**src/rtl/lcd_rgb_tx_if.sv**
```systemverilog
// Pixel-source and LCD-pin bundle of the RGB LCD transmitter.
// master = transmitter side, slave = frame source / pin side.
interface lcd_rgb_tx_if;
    logic        pixel_req;
    logic [10:0] pixel_x;
    logic [10:0] pixel_y;
    logic        frame_start;
    logic [23:0] pixel_data;
    logic        rgb_oe;
    logic        lcd_hs;
    logic        lcd_vs;
    logic        lcd_de;
    logic [23:0] lcd_rgb;

    modport master (
        output pixel_req, pixel_x, pixel_y, frame_start,
        output rgb_oe, lcd_hs, lcd_vs, lcd_de, lcd_rgb,
        input  pixel_data
    );

    modport slave (
        input  pixel_req, pixel_x, pixel_y, frame_start,
        input  rgb_oe, lcd_hs, lcd_vs, lcd_de, lcd_rgb,
        output pixel_data
    );
endinterface

```
**src/rtl/lcd_rgb_tx.sv**
```systemverilog
// RGB LCD transmitter: releases the bus while the panel ID is strapped, latches the
// timing set for that ID, then generates HS/VS/DE and pixel requests.
// Optional build macro LCD_TEST_PATTERN_EN replaces source pixels with an x/y pattern.
module lcd_rgb_tx #(
    parameter int unsigned ID_WAIT = 16
) (
    input  logic         clk,
    input  logic         rst,
    input  logic [15:0]  id,
    output logic         fault,
    lcd_rgb_tx_if.master bus
);

    typedef enum logic [1:0] {
        ST_WAIT  = 2'd0,
        ST_CHECK = 2'd1,
        ST_RUN   = 2'd2,
        ST_FAULT = 2'd3
    } state_t;

    // Decode-ready timing: window edges and last counter value per axis
    typedef struct packed {
        logic [10:0] hsw;
        logic [10:0] hstart;
        logic [10:0] hend;
        logic [10:0] hlast;
        logic [10:0] vsw;
        logic [10:0] vstart;
        logic [10:0] vend;
        logic [10:0] vlast;
    } timing_t;

    localparam logic [15:0] WAIT_LAST = 16'(ID_WAIT - 1);

    function automatic logic id_supported(input logic [15:0] pid);
        logic ok;
        case (pid)
            16'h4342, 16'h7084, 16'h4384, 16'h7016, 16'h1018: ok = 1'b1;
            default:                                          ok = 1'b0;
        endcase
        return ok;
    endfunction

    function automatic timing_t timing_lookup(input logic [15:0] pid);
        timing_t     t;
        logic [10:0] hsw, hbp, hact, htot, vsw, vbp, vact, vtot;
        case (pid)
            16'h4342: begin
                hsw = 11'd41;  hbp = 11'd2;   hact = 11'd480;  htot = 11'd525;
                vsw = 11'd10;  vbp = 11'd2;   vact = 11'd272;  vtot = 11'd286;
            end
            16'h7084, 16'h4384: begin
                hsw = 11'd128; hbp = 11'd88;  hact = 11'd800;  htot = 11'd1056;
                vsw = 11'd2;   vbp = 11'd33;  vact = 11'd480;  vtot = 11'd525;
            end
            16'h7016, 16'h1018: begin
                hsw = 11'd20;  hbp = 11'd140; hact = 11'd1024; htot = 11'd1344;
                vsw = 11'd3;   vbp = 11'd20;  vact = 11'd600;  vtot = 11'd635;
            end
            default: begin
                hsw = 11'd0;   hbp = 11'd0;   hact = 11'd0;    htot = 11'd1;
                vsw = 11'd0;   vbp = 11'd0;   vact = 11'd0;    vtot = 11'd1;
            end
        endcase
        t.hsw    = hsw;
        t.hstart = hsw + hbp;
        t.hend   = hsw + hbp + hact;
        t.hlast  = htot - 11'd1;
        t.vsw    = vsw;
        t.vstart = vsw + vbp;
        t.vend   = vsw + vbp + vact;
        t.vlast  = vtot - 11'd1;
        return t;
    endfunction

    state_t      state_r, state_nxt_s;
    logic [15:0] wait_cnt_r;
    timing_t     tmg_r;
    logic [10:0] h_cnt_r, v_cnt_r;
    logic        rgb_oe_r, fault_r;
    logic        rgb_oe_nxt_s, fault_nxt_s, run_s;
    logic        active_s, hs_s, vs_s, fs_s;
    logic [10:0] x_s, y_s;
    logic        pixel_req_r, frame_start_r, de1_r, hs1_r, vs1_r;
    logic [10:0] pixel_x_r, pixel_y_r;
    logic        de2_r, hs2_r, vs2_r;
    logic        lcd_de_r, lcd_hs_r, lcd_vs_r;
    logic [23:0] lcd_rgb_r, rgb_src_s;
`ifdef LCD_TEST_PATTERN_EN
    logic [7:0]  x2_r, y2_r;
`endif

    // State register
    always_ff @(posedge clk) begin
        if (rst) state_r <= ST_WAIT;
        else     state_r <= state_nxt_s;
    end

    // Next-state logic; RUN and FAULT are only left through rst
    always_comb begin
        state_nxt_s = state_r;
        case (state_r)
            ST_WAIT: begin
                if (wait_cnt_r == WAIT_LAST) state_nxt_s = ST_CHECK;
                else                         state_nxt_s = ST_WAIT;
            end
            ST_CHECK: begin
                if (id_supported(id)) state_nxt_s = ST_RUN;
                else                  state_nxt_s = ST_FAULT;
            end
            ST_RUN:   state_nxt_s = ST_RUN;
            ST_FAULT: state_nxt_s = ST_FAULT;
            default:  state_nxt_s = ST_WAIT;
        endcase
    end

    // FSM outputs, registered from the next state so rgb_oe rises in the first RUN cycle
    always_comb begin
        rgb_oe_nxt_s = (state_nxt_s == ST_RUN);
        fault_nxt_s  = (state_nxt_s == ST_FAULT);
        run_s        = (state_r == ST_RUN);
    end

    // Control output registers
    always_ff @(posedge clk) begin
        if (rst) begin
            rgb_oe_r <= 1'b0;
            fault_r  <= 1'b0;
        end else begin
            rgb_oe_r <= rgb_oe_nxt_s;
            fault_r  <= fault_nxt_s;
        end
    end

    // Bus-release wait counter
    always_ff @(posedge clk) begin
        if (rst)                        wait_cnt_r <= 16'd0;
        else if (state_r == ST_WAIT)    wait_cnt_r <= wait_cnt_r + 16'd1;
        else                            wait_cnt_r <= 16'd0;
    end

    // Timing set is captured once in CHECK; later id changes have no effect
    always_ff @(posedge clk) begin
        if (rst)                      tmg_r <= '0;
        else if (state_r == ST_CHECK) tmg_r <= timing_lookup(id);
        else                          tmg_r <= tmg_r;
    end

    // Raster counters, held at zero outside RUN so the first RUN cycle starts at (0,0)
    always_ff @(posedge clk) begin
        if (rst || !run_s) begin
            h_cnt_r <= 11'd0;
            v_cnt_r <= 11'd0;
        end else if (h_cnt_r == tmg_r.hlast) begin
            h_cnt_r <= 11'd0;
            v_cnt_r <= (v_cnt_r == tmg_r.vlast) ? 11'd0 : v_cnt_r + 11'd1;
        end else begin
            h_cnt_r <= h_cnt_r + 11'd1;
        end
    end

    // Counter-stage decode
    always_comb begin
        active_s = run_s
                 && (h_cnt_r >= tmg_r.hstart) && (h_cnt_r < tmg_r.hend)
                 && (v_cnt_r >= tmg_r.vstart) && (v_cnt_r < tmg_r.vend);
        hs_s     = run_s ? !(h_cnt_r < tmg_r.hsw) : 1'b1;
        vs_s     = run_s ? !(v_cnt_r < tmg_r.vsw) : 1'b1;
        fs_s     = run_s && (h_cnt_r == 11'd0) && (v_cnt_r == 11'd0);
        if (active_s) begin
            x_s = h_cnt_r - tmg_r.hstart;
            y_s = v_cnt_r - tmg_r.vstart;
        end else begin
            x_s = 11'd0;
            y_s = 11'd0;
        end
    end

    // Stage 1: request side, visible to the frame source in cycle N
    always_ff @(posedge clk) begin
        if (rst) begin
            pixel_req_r   <= 1'b0;
            pixel_x_r     <= 11'd0;
            pixel_y_r     <= 11'd0;
            frame_start_r <= 1'b0;
            de1_r         <= 1'b0;
            hs1_r         <= 1'b1;
            vs1_r         <= 1'b1;
        end else begin
`ifdef LCD_TEST_PATTERN_EN
            pixel_req_r   <= 1'b0;
`else
            pixel_req_r   <= active_s;
`endif
            pixel_x_r     <= x_s;
            pixel_y_r     <= y_s;
            frame_start_r <= fs_s;
            de1_r         <= active_s;
            hs1_r         <= hs_s;
            vs1_r         <= vs_s;
        end
    end

    // Stage 2: hold syncs/DE while the source answers the request
    always_ff @(posedge clk) begin
        if (rst) begin
            de2_r <= 1'b0;
            hs2_r <= 1'b1;
            vs2_r <= 1'b1;
`ifdef LCD_TEST_PATTERN_EN
            x2_r  <= 8'd0;
            y2_r  <= 8'd0;
`endif
        end else begin
            de2_r <= de1_r;
            hs2_r <= hs1_r;
            vs2_r <= vs1_r;
`ifdef LCD_TEST_PATTERN_EN
            x2_r  <= pixel_x_r[7:0];
            y2_r  <= pixel_y_r[7:0];
`endif
        end
    end

    // Pixel source selection: test pattern or the frame source answer
    always_comb begin
`ifdef LCD_TEST_PATTERN_EN
        rgb_src_s = {x2_r, y2_r, x2_r ^ y2_r};
`else
        rgb_src_s = bus.pixel_data;
`endif
    end

    // Pin stage: RGB, DE and syncs change together; RGB blanked outside DE
    always_ff @(posedge clk) begin
        if (rst) begin
            lcd_de_r  <= 1'b0;
            lcd_hs_r  <= 1'b1;
            lcd_vs_r  <= 1'b1;
            lcd_rgb_r <= 24'd0;
        end else begin
            lcd_de_r  <= de2_r;
            lcd_hs_r  <= hs2_r;
            lcd_vs_r  <= vs2_r;
            lcd_rgb_r <= de2_r ? rgb_src_s : 24'd0;
        end
    end

    assign bus.pixel_req   = pixel_req_r;
    assign bus.pixel_x     = pixel_x_r;
    assign bus.pixel_y     = pixel_y_r;
    assign bus.frame_start = frame_start_r;
    assign bus.rgb_oe      = rgb_oe_r;
    assign bus.lcd_hs      = lcd_hs_r;
    assign bus.lcd_vs      = lcd_vs_r;
    assign bus.lcd_de      = lcd_de_r;
    assign bus.lcd_rgb     = lcd_rgb_r;
    assign fault           = fault_r;

endmodule

```
**src/flat_wrapper.sv**
```systemverilog
// flat-port wrapper written by rule: the top's interface ports become plain ports
module lcd_rgb_tx_flat 
#(
    parameter int unsigned ID_WAIT = 16
)
  (clk, rst, id, fault, bus_pixel_req, bus_pixel_x, bus_pixel_y, bus_frame_start, bus_rgb_oe, bus_lcd_hs, bus_lcd_vs, bus_lcd_de, bus_lcd_rgb, bus_pixel_data);
  lcd_rgb_tx_if bus_i ();
  input  logic clk;
  input  logic rst;
  input  logic [15:0] id;
  output logic fault;
  output wire logic [$bits(bus_i.pixel_req)-1:0] bus_pixel_req;
  output wire logic [$bits(bus_i.pixel_x)-1:0] bus_pixel_x;
  output wire logic [$bits(bus_i.pixel_y)-1:0] bus_pixel_y;
  output wire logic [$bits(bus_i.frame_start)-1:0] bus_frame_start;
  output wire logic [$bits(bus_i.rgb_oe)-1:0] bus_rgb_oe;
  output wire logic [$bits(bus_i.lcd_hs)-1:0] bus_lcd_hs;
  output wire logic [$bits(bus_i.lcd_vs)-1:0] bus_lcd_vs;
  output wire logic [$bits(bus_i.lcd_de)-1:0] bus_lcd_de;
  output wire logic [$bits(bus_i.lcd_rgb)-1:0] bus_lcd_rgb;
  input wire logic [$bits(bus_i.pixel_data)-1:0] bus_pixel_data;
  assign bus_pixel_req = bus_i.pixel_req;
  assign bus_pixel_x = bus_i.pixel_x;
  assign bus_pixel_y = bus_i.pixel_y;
  assign bus_frame_start = bus_i.frame_start;
  assign bus_rgb_oe = bus_i.rgb_oe;
  assign bus_lcd_hs = bus_i.lcd_hs;
  assign bus_lcd_vs = bus_i.lcd_vs;
  assign bus_lcd_de = bus_i.lcd_de;
  assign bus_lcd_rgb = bus_i.lcd_rgb;
  assign bus_i.pixel_data = bus_pixel_data;
  lcd_rgb_tx #(.ID_WAIT(ID_WAIT)) u_core (.clk(clk), .rst(rst), .id(id), .fault(fault), .bus(bus_i));
endmodule
```
**config.mk**
```make
export PLATFORM = asap7
export DESIGN_NAME = lcd_rgb_tx_flat
export DESIGN_NICKNAME = d
export VERILOG_FILES = /design/src/rtl/lcd_rgb_tx_if.sv /design/src/rtl/lcd_rgb_tx.sv /design/src/flat_wrapper.sv
export SDC_FILE = /design/constraint.sdc
export NUM_CORES = 1
export LEC_CHECK = 0
export BUFFER_PORTS_ARGS = -buffer_cell BUFx2_ASAP7_75t_R
export CORE_ASPECT_RATIO = 1.1
export CORE_MARGIN = 0.5
export CORE_UTILIZATION = 55
export CORNER = TC
export DETAILED_ROUTE_END_ITERATION = 12
export GPL_TIMING_DRIVEN = 0
export PLACE_DENSITY_LB_ADDON = 0.3
export SLEW_MARGIN = 20
export SYNTH_ARGS = -nofsm -noshare
export SYNTH_HDL_FRONTEND = slang
export SYNTH_SLANG_ARGS = --single-unit
```
**constraint.sdc**
```tcl
# times in ps, capacitances in fF
create_clock -name clk -period 483 [get_ports clk]
set_input_delay 48.3 -clock clk [delete_from_list [all_inputs] [get_ports clk]]
set_output_delay 48.3 -clock clk [all_outputs]
set_load 0.5 [all_outputs]
```
; Word level (Yosys, flattened, before mapping)
; Index checks and enable logic that the tools add are counted.
[classes]
n_addsub = 11
n_mul = 0
div_mod_pow = 0
magnitude_cmp = 6
n_eq_ne = 13
shift = 0
mux = 30
bitwise_logic = 4
n_reduce_logical = 21
[op_table]
columns = cell, n
row1 = two-way mux 11 bit, 17
row2 = case mux 11 bit (3 select lines), 2
row3 = "equality test 16 x 15 -> 1 bit, second input constant", 4
row4 = case mux 10 bit (3 select lines), 2
row5 = case mux 8 bit (3 select lines), 2
row6 = adder 11 bit, 4
row7 = less-than comparator 11 bit, 4
row8 = "adder 11 x 1 -> 11 bit, second input constant", 2
row9 = equality test 11 bit, 2
row10 = >= comparator 11 bit, 2
row11 = logical NOT 11 bit, 2
row12 = "subtractor 11 x 1 -> 11 bit, second input constant", 2
row13 = subtractor 11 bit, 2
row14 = case mux 6 bit (3 select lines), 1
row15 = "adder 16 x 1 -> 16 bit, second input constant", 1
row16 = "equality test 16 x 13 -> 1 bit, second input constant", 1
row17 = "equality test 16 x 4 -> 1 bit, second input constant", 1
row18 = OR reduction 2 bit, 7
row19 = case mux 4 bit (3 select lines), 1
row20 = "equality test 2 bit, second input constant", 4
row21 = case mux 2 bit (4 select lines), 1
row22 = logical AND 1 bit, 6
row23 = OR reduction 5 bit, 1
row24 = two-way mux 1 bit, 4
row25 = 5 further kinds, 10
[word_totals]
regBits = 186
latchBits = 0
ramBits = 0
romBits = 0
inputBits = 42
out_inout_bits = 53
wordCells = 112
mem_count = 0

; Longest topological paths before layout
; Gate-level depths: netlist (run 1).
[logic_depth]
depth_word = 7
mapped_depth = 9
ltp_nobuf = 8

; Worst setup path before layout (run 1)
; OpenSTA, ideal clock, no wires.
[synth_path]
path_kind = register to register
start = register u_core.h_cnt_r[1]
end = register u_core.pixel_x_r[1], in the netlist u_core.bus.pixel_x[1]
setup_ps = 20.5
arrival_ps = 288.5
required_time_ps = 462.5
path_slack_ps = 174.0
path_stages_with_launch = 9
n_path_buf = 2
period_less_slack_ps = 309.0
path_cell_list = DFFHQNx1 -> BUFx6f -> OR2x6 -> AO32x1 -> AOI211x1 -> AOI221x1 -> NAND2x2 -> BUFx6f -> AND4x2
[synth_via]
elab_chain_len = 7
elab_cells_between_ends = 9
cone_classes = add/sub: 1 / order compare: 2 / bitwise: 1 / reduce/logical: 5
[synth_lines]
columns = element, line_no
row1 = start: declaration, lcd_rgb_tx.sv:79  ; logic [10:0] h_cnt_r, v_cnt_r;
row2 = start signal: assignment, lcd_rgb_tx.sv:158  ; h_cnt_r <= h_cnt_r + 11'd1;
row3 = >= comparator 11 bit, lcd_rgb_tx.sv:165  ; && (h_cnt_r >= tmg_r.hstart) && (h_cnt_r < tmg_r.hend)
row4 = logical AND 1 bit (2 in series), lcd_rgb_tx.sv:165
row5 = logical AND 1 bit (2 in series), lcd_rgb_tx.sv:166  ; && (v_cnt_r >= tmg_r.vstart) && (v_cnt_r < tmg_r.vend);
row6 = inverter 1 bit (no line), -
row7 = OR reduction 2 bit (no line), -
row8 = end signal: assignment, lcd_rgb_tx.sv:195  ; pixel_x_r <= x_s;
row9 = end: declaration, lcd_rgb_tx.sv:85  ; logic [10:0] pixel_x_r, pixel_y_r;
; Several ways; a longest one is shown, not always the timed one.
; A chain may end at the register's enable or synchronous reset.

; Final worst setup path (run 1)
[layout_path]
start = register u_core.tmg_r[25] in the netlist's numbering
end = register u_core.pixel_x_r[1], in the netlist u_core.bus.pixel_x[1]
[layout_via]
elab_chain_len = 5
[layout_lines]
columns = element, line_no
row1 = start: declaration, lcd_rgb_tx.sv:78  ; timing_t tmg_r;
row2 = start signal: assignment, lcd_rgb_tx.sv:145  ; else if (state_r == ST_CHECK) tmg_r <= timing_lookup(id);
row3 = start signal: assignment, lcd_rgb_tx.sv:146  ; else tmg_r <= tmg_r;
row4 = >= comparator 11 bit, lcd_rgb_tx.sv:166
row5 = logical AND 1 bit (2 in series), lcd_rgb_tx.sv:166
row6 = inverter 1 bit (no line), -
row7 = OR reduction 2 bit (no line), -
; No other way between the ends.

==> results of run 1 <==
==> placed cells by master (no fill, tap or decap), drive strengths merged, types with 12 or more instances in the layout <==
cell type  count
BUF          167
DFFHQN       105
INV           90
AND3          57
AND2          47
NAND2         47
OR3           27
XNOR2         25
OA21          18
XOR2          17
OR4           15
OR2           15
AO21          14
OA211         12
==> kinds of logic after synthesis <==
kind of cell	count (synthesis)	synth area share (%)
and+or+nand+nor	240	28.2
DFF	105	39.1
xor gates and xnor gates	42	8.68
AOI/OAI and AO/OA	81	12.5
adders and majority gates	11	1.94
other	1	0.0559
buffers and inverters	127	9.51
==> tightest hold or removal path, cell delays in order <==
cell,delay (ps)
BUFx2,15
BUFx2,17
AND2x2,18
==> cell usage after synthesis, types with 15 or more instances <==
cell	number	area share, %
DFFHQNx1	105	39
BUFx2	18	1.7
INVx1	89	5.0
NAND2x1	46	5.1
XNOR2x2	21	4.3
OR4x1	15	2.0
AND3x1	57	6.4
AND2x2	47	5.3
OR3x1	26	2.9
OA21x2	18	2.3
XOR2x2	17	3.5
==> area by class of cell <==
class	instances	share of cell area, %
repair buffers	118	9.29
clock buffers	11	1.68
plain buffers	38	3.84
tie cells	1	0.0472
clock inverters	5	1.61
well taps	92	2.90
inverters	89	4.20
multi-input cells	374	43.4
flip-flops and latches	105	33.1
==> state kept, by name (all words and copies together) (netlist names), 2 cells and up <==
name,cells
u_core.bus.lcd_rgb,24
u_core.bus.pixel_x,11
u_core.bus.pixel_y,11
u_core.h_cnt_r,11
u_core.state_r,2
u_core.tmg_r,7
u_core.v_cnt_r,11
u_core.wait_cnt_r,16
==> final timing paths <==
check / from / endpoint
hold / removal: bus_pixel_data[8] / u_core.bus.lcd_rgb[8]
setup / recovery: u_core.tmg_r[25] / u_core.bus.pixel_x[1]
hold reg to reg: u_core.vs2_r / u_core.bus.lcd_vs
setup reg to reg: u_core.tmg_r[25] / u_core.bus.pixel_x[1]
==> per-layer routing <==
| layer | global-route usage, % | up-vias | part of all wire (%) | wire length (um) |
|---|---|---|---|---|
| M1 | - | 2243 | - | - |
| M2 | 22.5 | 2760 | 37 | 499 |
| M3 | 21.7 | 277 | 51 | 684 |
| M4 | 2.08 | 60 | 8.0 | 107 |
| M5 | 3.56 | 0 | 3.4 | 45 |
| M6 | 0 | 0 | 0 | 0 |
| M7 | 0 | - | 0 | 0 |
==> report_power, final <==
| part | leakage [nW] | switching (mW) | internal [mW] |
|---|---|---|---|
| logic | 74.2 | 0.00605 | 0.00921 |
| clock network | 3.01 | 0.0977 | 0.0726 |
| registers | 22.9 | 0.000837 | 0.256 |
==> impl_metrics.csv, run 1 <==
group,metric,value,unit
detailed_routing,drtPass1Iterations,4,
sta,holdWs,8.50,ps
cells_and_area,final_layout_size_suffix_gt1_share,42.8,%
cells_and_area,final_area,92.6,sq um
critical_path,slowest_stage,"DFFHQNx1",
yosys,syn_nets,650,
yosys,syn_inst,607,
yosys,yosysUniqueCellTypes,41,
critical_path,path_max_fanout,10,
sta,max_freq,2980,MHz
cells_and_area,syn2layout_area_growth,18.3,%
sta,grt_setup_unrepaired,"false",
detailed_routing,drt.antenna.violating_nets,0,
cells_and_area,final_util,66.1,%
placement,place.gp.congestion,0.565,
critical_path,arrival,392,ps
floorplanning,io_pins,95,
cells_and_area,instances_no_fill,833,
clocking,cts_tree,"built",
sta,finalMaxSlewViolations,0,
cells_and_area,finalNetCount,779,
clocking,clk_latency,69,ps
hold_path,hold_path_depth,3,
clocking,cts.sink_count,105,
critical_path,r2r.worst_path.cells,8,
floorplanning,die_h,13.5,um
sta,max_slew_margin,72.9,%
placement,placed_cell_area,87.8,sq um
yosys,ys_seq_area_share,39.1,%
critical_path,crit_type,"reg2reg",
global_route,grt_overflow,0,
yosys,synth-seq-cells,105,
power_and_ir_drop,p_leak,100,nW
clocking,clk_transition_reported_paths,35,ps
clocking,numCtsBuffers,9,
floorplanning,die_w,12.4,um
yosys,yosys_warnings,1,
cells_and_area,insertedDiodeCount,0,
critical_path,cp.depth,8,
detailed_routing,finalWirelength,1.34,mm
clocking,ctsRootBufferMaster,"BUFx4",
clocking,h-tree-depth,3,
critical_path,crit_family,"compound AO/OA/AOI/OAI gates",
sta,fin_ws,147,ps
cells_and_area,num-fill-cells,707,
global_route,grt_max_degree,21,
global_route,grt_pass1_wl,2.22,mm
yosys,syn_area,78.3,sq um
sta,worst_slew_pin_slew,86.8,ps
critical_path,end_kind,"register",
sta,min_period,336,ps
clocking,ctsHoldBuffers,24,
sta,setup_tns,0,ps
placement,placed_cells,793,
detailed_routing,drc,0,
placement,port_buffers,94,
sta,fin_skew,5.83,ps
floorplanning,design.die.area,167,sq um
hold_path,holdCritPathClass,"in2reg",
detailed_routing,drtIter0Drc,136,
global_route,first_global_vias,5139,
cells_and_area,final-seq-area,30.6,sq um
detailed_routing,vias_per_cell,6.41,
sta,final-setup-viol-count,0,
critical_path,cp_num_buf_inv,3,
sta,hold_viol,0,
critical_path,slowest_delay,55,ps
yosys,synthArstFlopShare,0,%
critical_path,crit_chain,"BUFx3 -> INVx1 -> AO32x1 -> AOI211x1 -> AOI221x1 -> NAND2x2 -> BUFx6f -> AND4x2",
placement,dpl_worst_slack,146,ps
job,maxCapViolations,0,
global_route,track_usage,10.3,%
placement,hpwl,1.05,mm
critical_path,required,539,ps
power_and_ir_drop,pwr_density_cell,4770,mW/mm^2
clocking,ctsResizeCount,0,
floorplanning,core,140,sq um
sta,fin_crit_sh,69.5,%
power_and_ir_drop,p_total,0.442,mW
cells_and_area,multi_input_area,40.2,sq um
outcome,status,"completed",
power_and_ir_drop,max-vdd-ir-drop,3.31,mV
yosys,yosys_most_used_dff,"DFFHQNx1",
yosys,syn_avg_cell_area,0.129,sq um
floorplanning,start_util,55.9,%
critical_path,r2r_setup_slack,147,ps
clocking,cts_setup_buffers,0,
critical_path,startpoint_type,"register",
floorplanning,num_rows,46,
clocking,clockBufferDepth,2,
detailed_routing,num_vias,5340,
detailed_routing,wire_per_inst,1.61,um
Power figures use the tool's default switching activity.
==> inputs of run 2 (changes only) <==
ABC_AREA = 1   (was default)
clock period = 350 ps   (was 483 ps; I/O delays follow)
==> run 2 against run 1 <==
Compared with the run above:
- utilization rose by 0.30 points
- final cell count rose by 14%
- clock power rose by 24%
- via count rose by 11%
- fmax rose by 0.94%
- worst hold slack got worse by 4.7 ps
- register-to-register slack got worse by 130 ps
- setup slack got worse by 130 ps
- synthesized area rose by 11%
- synthesized cell count rose by 14%
- clock-buffer cell count fell by 2
- critical endpoint is now u_core.bus.pixel_y[5]
- largest power group unchanged
- highest routed layer unchanged
==> impl_metrics.csv, run 2 <==
group,metric,value,unit
outcome,status,"completed",
hold_path,hold_path_depth,4,
yosys,synth_area_leader_cell,"DFFHQNx1",
power_and_ir_drop,p_leak,109,nW
clocking,cts.sink_count,105,
cells_and_area,syn2layout_area_growth,18.2,%
detailed_routing,wire_per_inst,1.67,um
hold_path,holdCritPathClass,"in2reg",
global_route,grt_max_degree,22,
cells_and_area,finalNetCount,889,
critical_path,rr_endpoint,"u_core.bus.pixel_y[5]",
global_route,grt_pass1_wl,2.58,mm
critical_path,crit_type,"reg2reg",
detailed_routing,vias_per_cell,6.26,
cells_and_area,layout_common_cells,"151 x BUFx2, 119 x INVx1, 104 x DFFHQNx1",
critical_path,cp_common_cell,"NOR2x2",
global_route,grt_overflow,0,
cells_and_area,multi_input_area,46.5,sq um
critical_path,required,407,ps
yosys,syn_area,86.9,sq um
critical_path,slowest_delay,88,ps
sta,setup_tns,0,ps
clocking,clockBufferDepth,2,
power_and_ir_drop,p_total,0.592,mW
floorplanning,die_h,14.2,um
sta,finalMaxSlewViolations,0,
floorplanning,die_w,13.0,um
placement,placed_cells,882,
critical_path,crit_chain,"NOR2x2 -> AOI21x1 -> AOI22x1 -> AOI211x1 -> NAND2x2 -> NAND3x2 -> BUFx12f -> NOR2x2",
floorplanning,io_pins,95,
yosys,yosys_most_used_dff,"DFFHQNx1",
critical_path,cp-startpoint,"u_core.v_cnt_r[1]",
cells_and_area,largest_reg_flops,24,
detailed_routing,finalWirelength,1.58,mm
yosys,synthArstFlopShare,0,%
clocking,numCtsBuffers,9,
sta,fin_skew,6.71,ps
critical_path,cp_num_buf_inv,1,
detailed_routing,drtPass1Iterations,4,
detailed_routing,drt.antenna.violating_nets,0,
yosys,yosys_warnings,1,
detailed_routing,drc,0,
sta,final-setup-viol-count,0,
sta,worst_slew_pin_slew,74.6,ps
cells_and_area,final_area,103,sq um
power_and_ir_drop,p_int,0.434,mW
placement,hpwl,1.20,mm
cells_and_area,final_layout_size_suffix_gt1_share,41.0,%
critical_path,arrival,389,ps
yosys,synth_top_area_share,35.2,%
cells_and_area,insertedDiodeCount,0,
floorplanning,design.die.area,184,sq um
placement,port_buffers,93,
job,maxCapViolations,0,
sta,hold_viol,0,
power_and_ir_drop,clock_power_share,35.6,%
floorplanning,num_rows,48,
critical_path,crit_family,"compound AO/OA/AOI/OAI gates",
global_route,track_usage,11.1,%
yosys,synthTopCellsByCount,"119 x INVx1, 105 x DFFHQNx1, 59 x NAND2x1",
critical_path,path_max_fanout,10,
sta,fin_crit_sh,95.0,%
clocking,clk_latency,71,ps
yosys,syn_nets,736,
sta,max_freq,3010,MHz
clocking,ctsRootBufferMaster,"BUFx4",
critical_path,r2r_start,"u_core.v_cnt_r[1]",
yosys,synth.most_common_cell,"INVx1",
cells_and_area,layout_commonest_cell,"BUFx2",
detailed_routing,drtIter0Drc,94,
hold_path,min_to,"u_core.bus.lcd_vs",
clocking,h-tree-depth,3,
yosys,syn_inst,693,
cells_and_area,final-seq-area,30.6,sq um
power_and_ir_drop,p_sw,0.158,mW
placement,placed_cell_area,96.5,sq um
power_and_ir_drop,pwr-share-comb,4.6,%
critical_path,r2r.worst_path.cells,8,
critical_path,slowest_stage,"DFFHQNx2",
power_and_ir_drop,max-vdd-ir-drop,2.35,mV
global_route,first_global_vias,5764,
detailed_routing,num_vias,5928,
clocking,clk_transition_reported_paths,38,ps
clocking,cts_setup_buffers,0,
sta,grt_setup_unrepaired,"false",
yosys,ys_seq_area_share,35.2,%
critical_path,startpoint_type,"register",
cells_and_area,num-fill-cells,764,
sta,max_slew_margin,76.7,%
sta,min_period,333,ps
yosys,yosysUniqueCellTypes,44,
power_and_ir_drop,p_seq_share,59.8,%
power_and_ir_drop,pwr_density_cell,5760,mW/mm^2
power_and_ir_drop,p_sw_share,26.6,%
yosys,ys_top_cells_by_area,"DFFHQNx1 35%, INVx1 6.0%, NAND2x1 5.9%, NOR2x2 5.2%, AND3x1 4.9%",
yosys,syn_avg_cell_area,0.125,sq um
floorplanning,core,155,sq um
yosys,synth-seq-cells,105,
critical_path,r2r_setup_slack,17,ps
placement,place.gp.congestion,0.548,
clocking,cts_tree,"built",
cells_and_area,instances_no_fill,947,
floorplanning,start_util,56.2,%
hold_path,hp-start,"rst",
critical_path,end_kind,"register",
-- run 2: power by group through the flow --
stage / clock (mW) / combinational, mW / sequential [mW]
after global routing: 0.222 / 0.0288 / 0.354
after detailed placement: 0 / 0.0180 / 0.370
after CTS: 0.212 / 0.0271 / 0.354
after global placement: 0 / 0.0175 / 0.370
final: 0.211 / 0.0274 / 0.354
after floorplan: 0 / 0.00842 / 0.370
-- run 2: kinds of logic after synthesis --
logic type | synth area share, %
adder cells (fa/ha/maj) | 0.688
XOR/XNOR | 6.29
other | 0.0503
AND/OR/NAND/NOR | 33.9
buffers and inverters | 11.2
AO/OA/AOI/OAI | 12.6
flip-flops | 35.2
-- run 2: per-layer routing --
metal / vias up / share of wire (%) / track usage [%] / wire length, um
M6: 0 / 0 / 0 / 0
M3: 308 / 53 / 24.7 / 838
M2: 3064 / 35 / 23.1 / 552
M7: - / 0 / 0 / 0
M5: 0 / 5.1 / 4.00 / 81
M1: 2455 / - / - / -
M4: 101 / 6.9 / 1.84 / 109
-- run 2: area by class of cell --
cell class,count,share of cell area [%]
Tie cell,1,0.0426
Buffer,27,3.19
Sequential cell,105,29.8
Tap cell,96,2.73
Clock inverter,7,1.66
Multi-Input combinational cell,423,45.3
Inverter,137,6.32
Timing Repair Buffer,142,10.1
Clock buffer,9,0.895
-- run 2: worst max-delay path by stage --
stage | endpoint | cells after the start
floorplan | u_core.bus.pixel_x[0] | 8
global placement | u_core.bus.pixel_y[3] | 8
detailed placement | u_core.bus.pixel_y[2] | 8
CTS | u_core.bus.pixel_y[2] | 8
global route | u_core.bus.pixel_y[5] | 12
finish | u_core.bus.pixel_y[5] | 8
-- run 2: per-stage QoR --
| stage | util, % | hold WS, ps | setup slack (ps) |
|---|---|---|---|
| floorplan | - | 42.0 | 45.9 |
| global placement | 62.4 | 47.2 | 19.8 |
| detailed placement | 62.4 | 47.6 | 17.3 |
| CTS | 66.4 | 4.31 | 14.8 |
| global route | 66.4 | 0.741 | 5.63 |
| finish | 66.4 | 3.78 | 17.4 |
-- run 2: worst min-delay path, stage by stage --
cell and delay (ps):
BUFx2 15, BUFx3 20, INVx2 14, NAND2x1 10
-- run 2: what timing repair did --
item                                    4_1_cts  5_1_grt
hold endpoints to repair                     29        0
hold buffers                                 49        0
resized for setup                             0        1
endpoints found under the setup margin        0       20
==> inputs of run 3 (changes only) <==
CORE_UTILIZATION = 52   (was 55)
clock period = 305 ps   (was 350 ps; I/O delays follow)
==> run 3 against run 2 <==
Compared with the run above:
- combinational power increased by 21%
- final cell count grew 5.5%
- largest power group unchanged
- largest cell class unchanged
- setup slack got worse by 16 ps
- utilization is 1.2 points lower
- critical path depth increased by 3
- cell area increased by 5.0%
==> impl_metrics.csv, run 3 (synthesized netlist as in run 2, its figures left out) <==
group,metric,value,unit
outcome,status,"completed",
clocking,cts.sink_count,105,
cells_and_area,instances_no_fill,999,
sta,min_period,304,ps
floorplanning,num_rows,50,
cells_and_area,final-seq-area,30.7,sq um
detailed_routing,drc,0,
sta,fin_crit_sh,99.6,%
hold_path,hold_path_depth,4,
clocking,cts_tree,"built",
cells_and_area,num-fill-cells,842,
placement,port_buffers,93,
detailed_routing,finalWirelength,1.66,mm
detailed_routing,drtIter0Drc,60,
detailed_routing,drtPass1Iterations,2,
critical_path,arrival,360,ps
sta,hold_viol,0,
floorplanning,design.die.area,194,sq um
clocking,numCtsBuffers,9,
critical_path,path_max_fanout,5,
hold_path,hp-start,"rst",
critical_path,crit_chain,"BUFx6f -> XOR2x2 -> NOR2x1 -> INVx1 -> OAI21x1 -> AOI21x1 -> OAI21x1 -> NOR2x2 -> NAND3x2 -> BUFx6f -> NOR2x2",
clocking,clk_transition_reported_paths,32,ps
clocking,clk_latency,70,ps
detailed_routing,drt.antenna.violating_nets,0,
clocking,clockBufferDepth,2,
clocking,ctsRootBufferMaster,"BUFx4",
placement,hpwl,1.20,mm
critical_path,cp.depth,11,
floorplanning,start_util,52.5,%
sta,grt_setup_unrepaired,"true",
sta,final-setup-viol-count,0,
floorplanning,core,165,sq um
sta,finalMaxSlewViolations,0,
floorplanning,io_pins,95,
cells_and_area,largest_reg_flops,24,
critical_path,slowest_delay,70,ps
hold_path,min_to,"u_core.bus.lcd_vs",
sta,worst_slew_pin_slew,63.4,ps
job,maxCapViolations,0,
detailed_routing,num_vias,6198,
critical_path,rr_endpoint,"u_core.bus.pixel_y[0]",
critical_path,slowest_stage,"DFFHQNx2",
power_and_ir_drop,max-vdd-ir-drop,2.55,mV
cells_and_area,insertedDiodeCount,0,
critical_path,required,361,ps
critical_path,end_kind,"register",
cells_and_area,finalNetCount,938,
cells_and_area,syn2layout_area_growth,24.1,%
critical_path,crit_family,"buffers and inverters",
floorplanning,die_w,13.3,um
global_route,grt_overflow,0,
critical_path,startpoint_type,"register",
cells_and_area,final_util,65.1,%
critical_path,r2r_setup_slack,1,ps
cells_and_area,multi_input_area,46.9,sq um
placement,place.gp.congestion,0.553,
cells_and_area,layout_commonest_cell,"BUFx2",
global_route,first_global_vias,5937,
placement,placed_cells,886,
global_route,track_usage,10.6,%
sta,max_slew_margin,80.2,%
detailed_routing,vias_per_cell,6.20,
critical_path,r2r.worst_path.cells,11,
sta,fin_skew,6.69,ps
cells_and_area,layout_common_cells,"153 x BUFx2, 115 x INVx1, 98 x DFFHQNx1",
power_and_ir_drop,pwr_density_cell,6620,mW/mm^2
critical_path,crit_type,"reg2reg",
clocking,h-tree-depth,3,
floorplanning,die_h,14.6,um
cells_and_area,final_layout_size_suffix_gt1_share,46.1,%
critical_path,cp_num_buf_inv,3,
detailed_routing,wire_per_inst,1.66,um
power_and_ir_drop,p_leak,122,nW
hold_path,holdCritPathClass,"in2reg",
global_route,grt_max_degree,19,
sta,max_freq,3290,MHz
global_route,grt_pass1_wl,2.65,mm
critical_path,r2r_start,"u_core.tmg_r[26]",
==> run 3: cell types whose count changed in the layout (fill, tap and decap cells not counted), moves of 6 or more <==
cell	previous run	this run
BUFx3	8	49
BUFx6f	6	12
DFFHQNx1	104	98
DFFHQNx2	1	7
==> run 3: layer usage <==
layer	GRT usage [%]	wire length, um	vias to the layer above
M6	0	0	0
M2	21.8	593	3291
M1	-	-	2552
M3	24.1	898	274
M4	1.73	100	81
M7	0	0	-
M5	3.58	66	0
==> run 3: worst register-to-register path, stage delays in order, from the launching register on <==
cell and delay [ps]:
DFFHQNx2 70, BUFx6f 27, XOR2x2 40, NOR2x1 14, INVx1 13, OAI21x1 11
AOI21x1 18, OAI21x1 16, NOR2x2 17, NAND3x2 22, BUFx6f 32, NOR2x2 11
==> run 3: how the worst max path moves through the flow <==
stage                            from  slack (ps)                     to
CTS                  u_core.tmg_r[72]        -0.4  u_core.bus.pixel_x[8]
floorplan           u_core.v_cnt_r[1]         0.9  u_core.bus.pixel_x[0]
finish               u_core.tmg_r[26]           1  u_core.bus.pixel_y[0]
global placement    u_core.v_cnt_r[1]         -26  u_core.bus.pixel_x[5]
detailed placement  u_core.v_cnt_r[1]         -28  u_core.bus.pixel_y[3]
global route         u_core.tmg_r[26]          -9  u_core.bus.pixel_y[0]
==> run 3: where the power goes <==
part           total [mW]  switching (mW)  internal [mW]
clock               0.275           0.147          0.128
combinational      0.0332          0.0133         0.0198
sequential          0.406        0.000879          0.405
total               0.714           0.161          0.553
==> run 3: area by class of cell <==
type	instances	area share, %
repair buffers	191	13.9
clock buffers	11	1.66
tie cells	1	0.0406
well taps	100	2.70
clock inverters	4	0.609
inverters	137	6.14
flip-flops and latches	105	28.5
multi-input cells	423	43.5
plain buffers	27	2.99
==> run 3: repair_timing <==
item                                    4_1_cts  5_1_grt
resized for setup                            27        2
gates cloned                                  3        0
pin swaps                                     8       10
setup buffers                                29       17
endpoints found under the hold margin        29        0
endpoints found under the setup margin       32       31
hold buffers                                 49        0
==> run 3: stage by stage <==
step / hold slack, ps / cell area (sq um) / total power, mW / setup TNS (ps) / setup slack, ps
2_1_floorplan: 37.5 / 86.9 / 0.434 / 0 / 0.881
4_1_cts: 1.94 / 106 / 0.716 / -0.591 / -0.384
3_3_place_gp: 46.8 / 96.6 / 0.444 / -511 / -25.6
5_1_grt: 1.20 / 108 / 0.729 / -113 / -8.87
3_5_place_dp: 46.6 / 96.6 / 0.445 / -572 / -27.9
6_report: 2.97 / 108 / 0.714 / 0 / 1.10
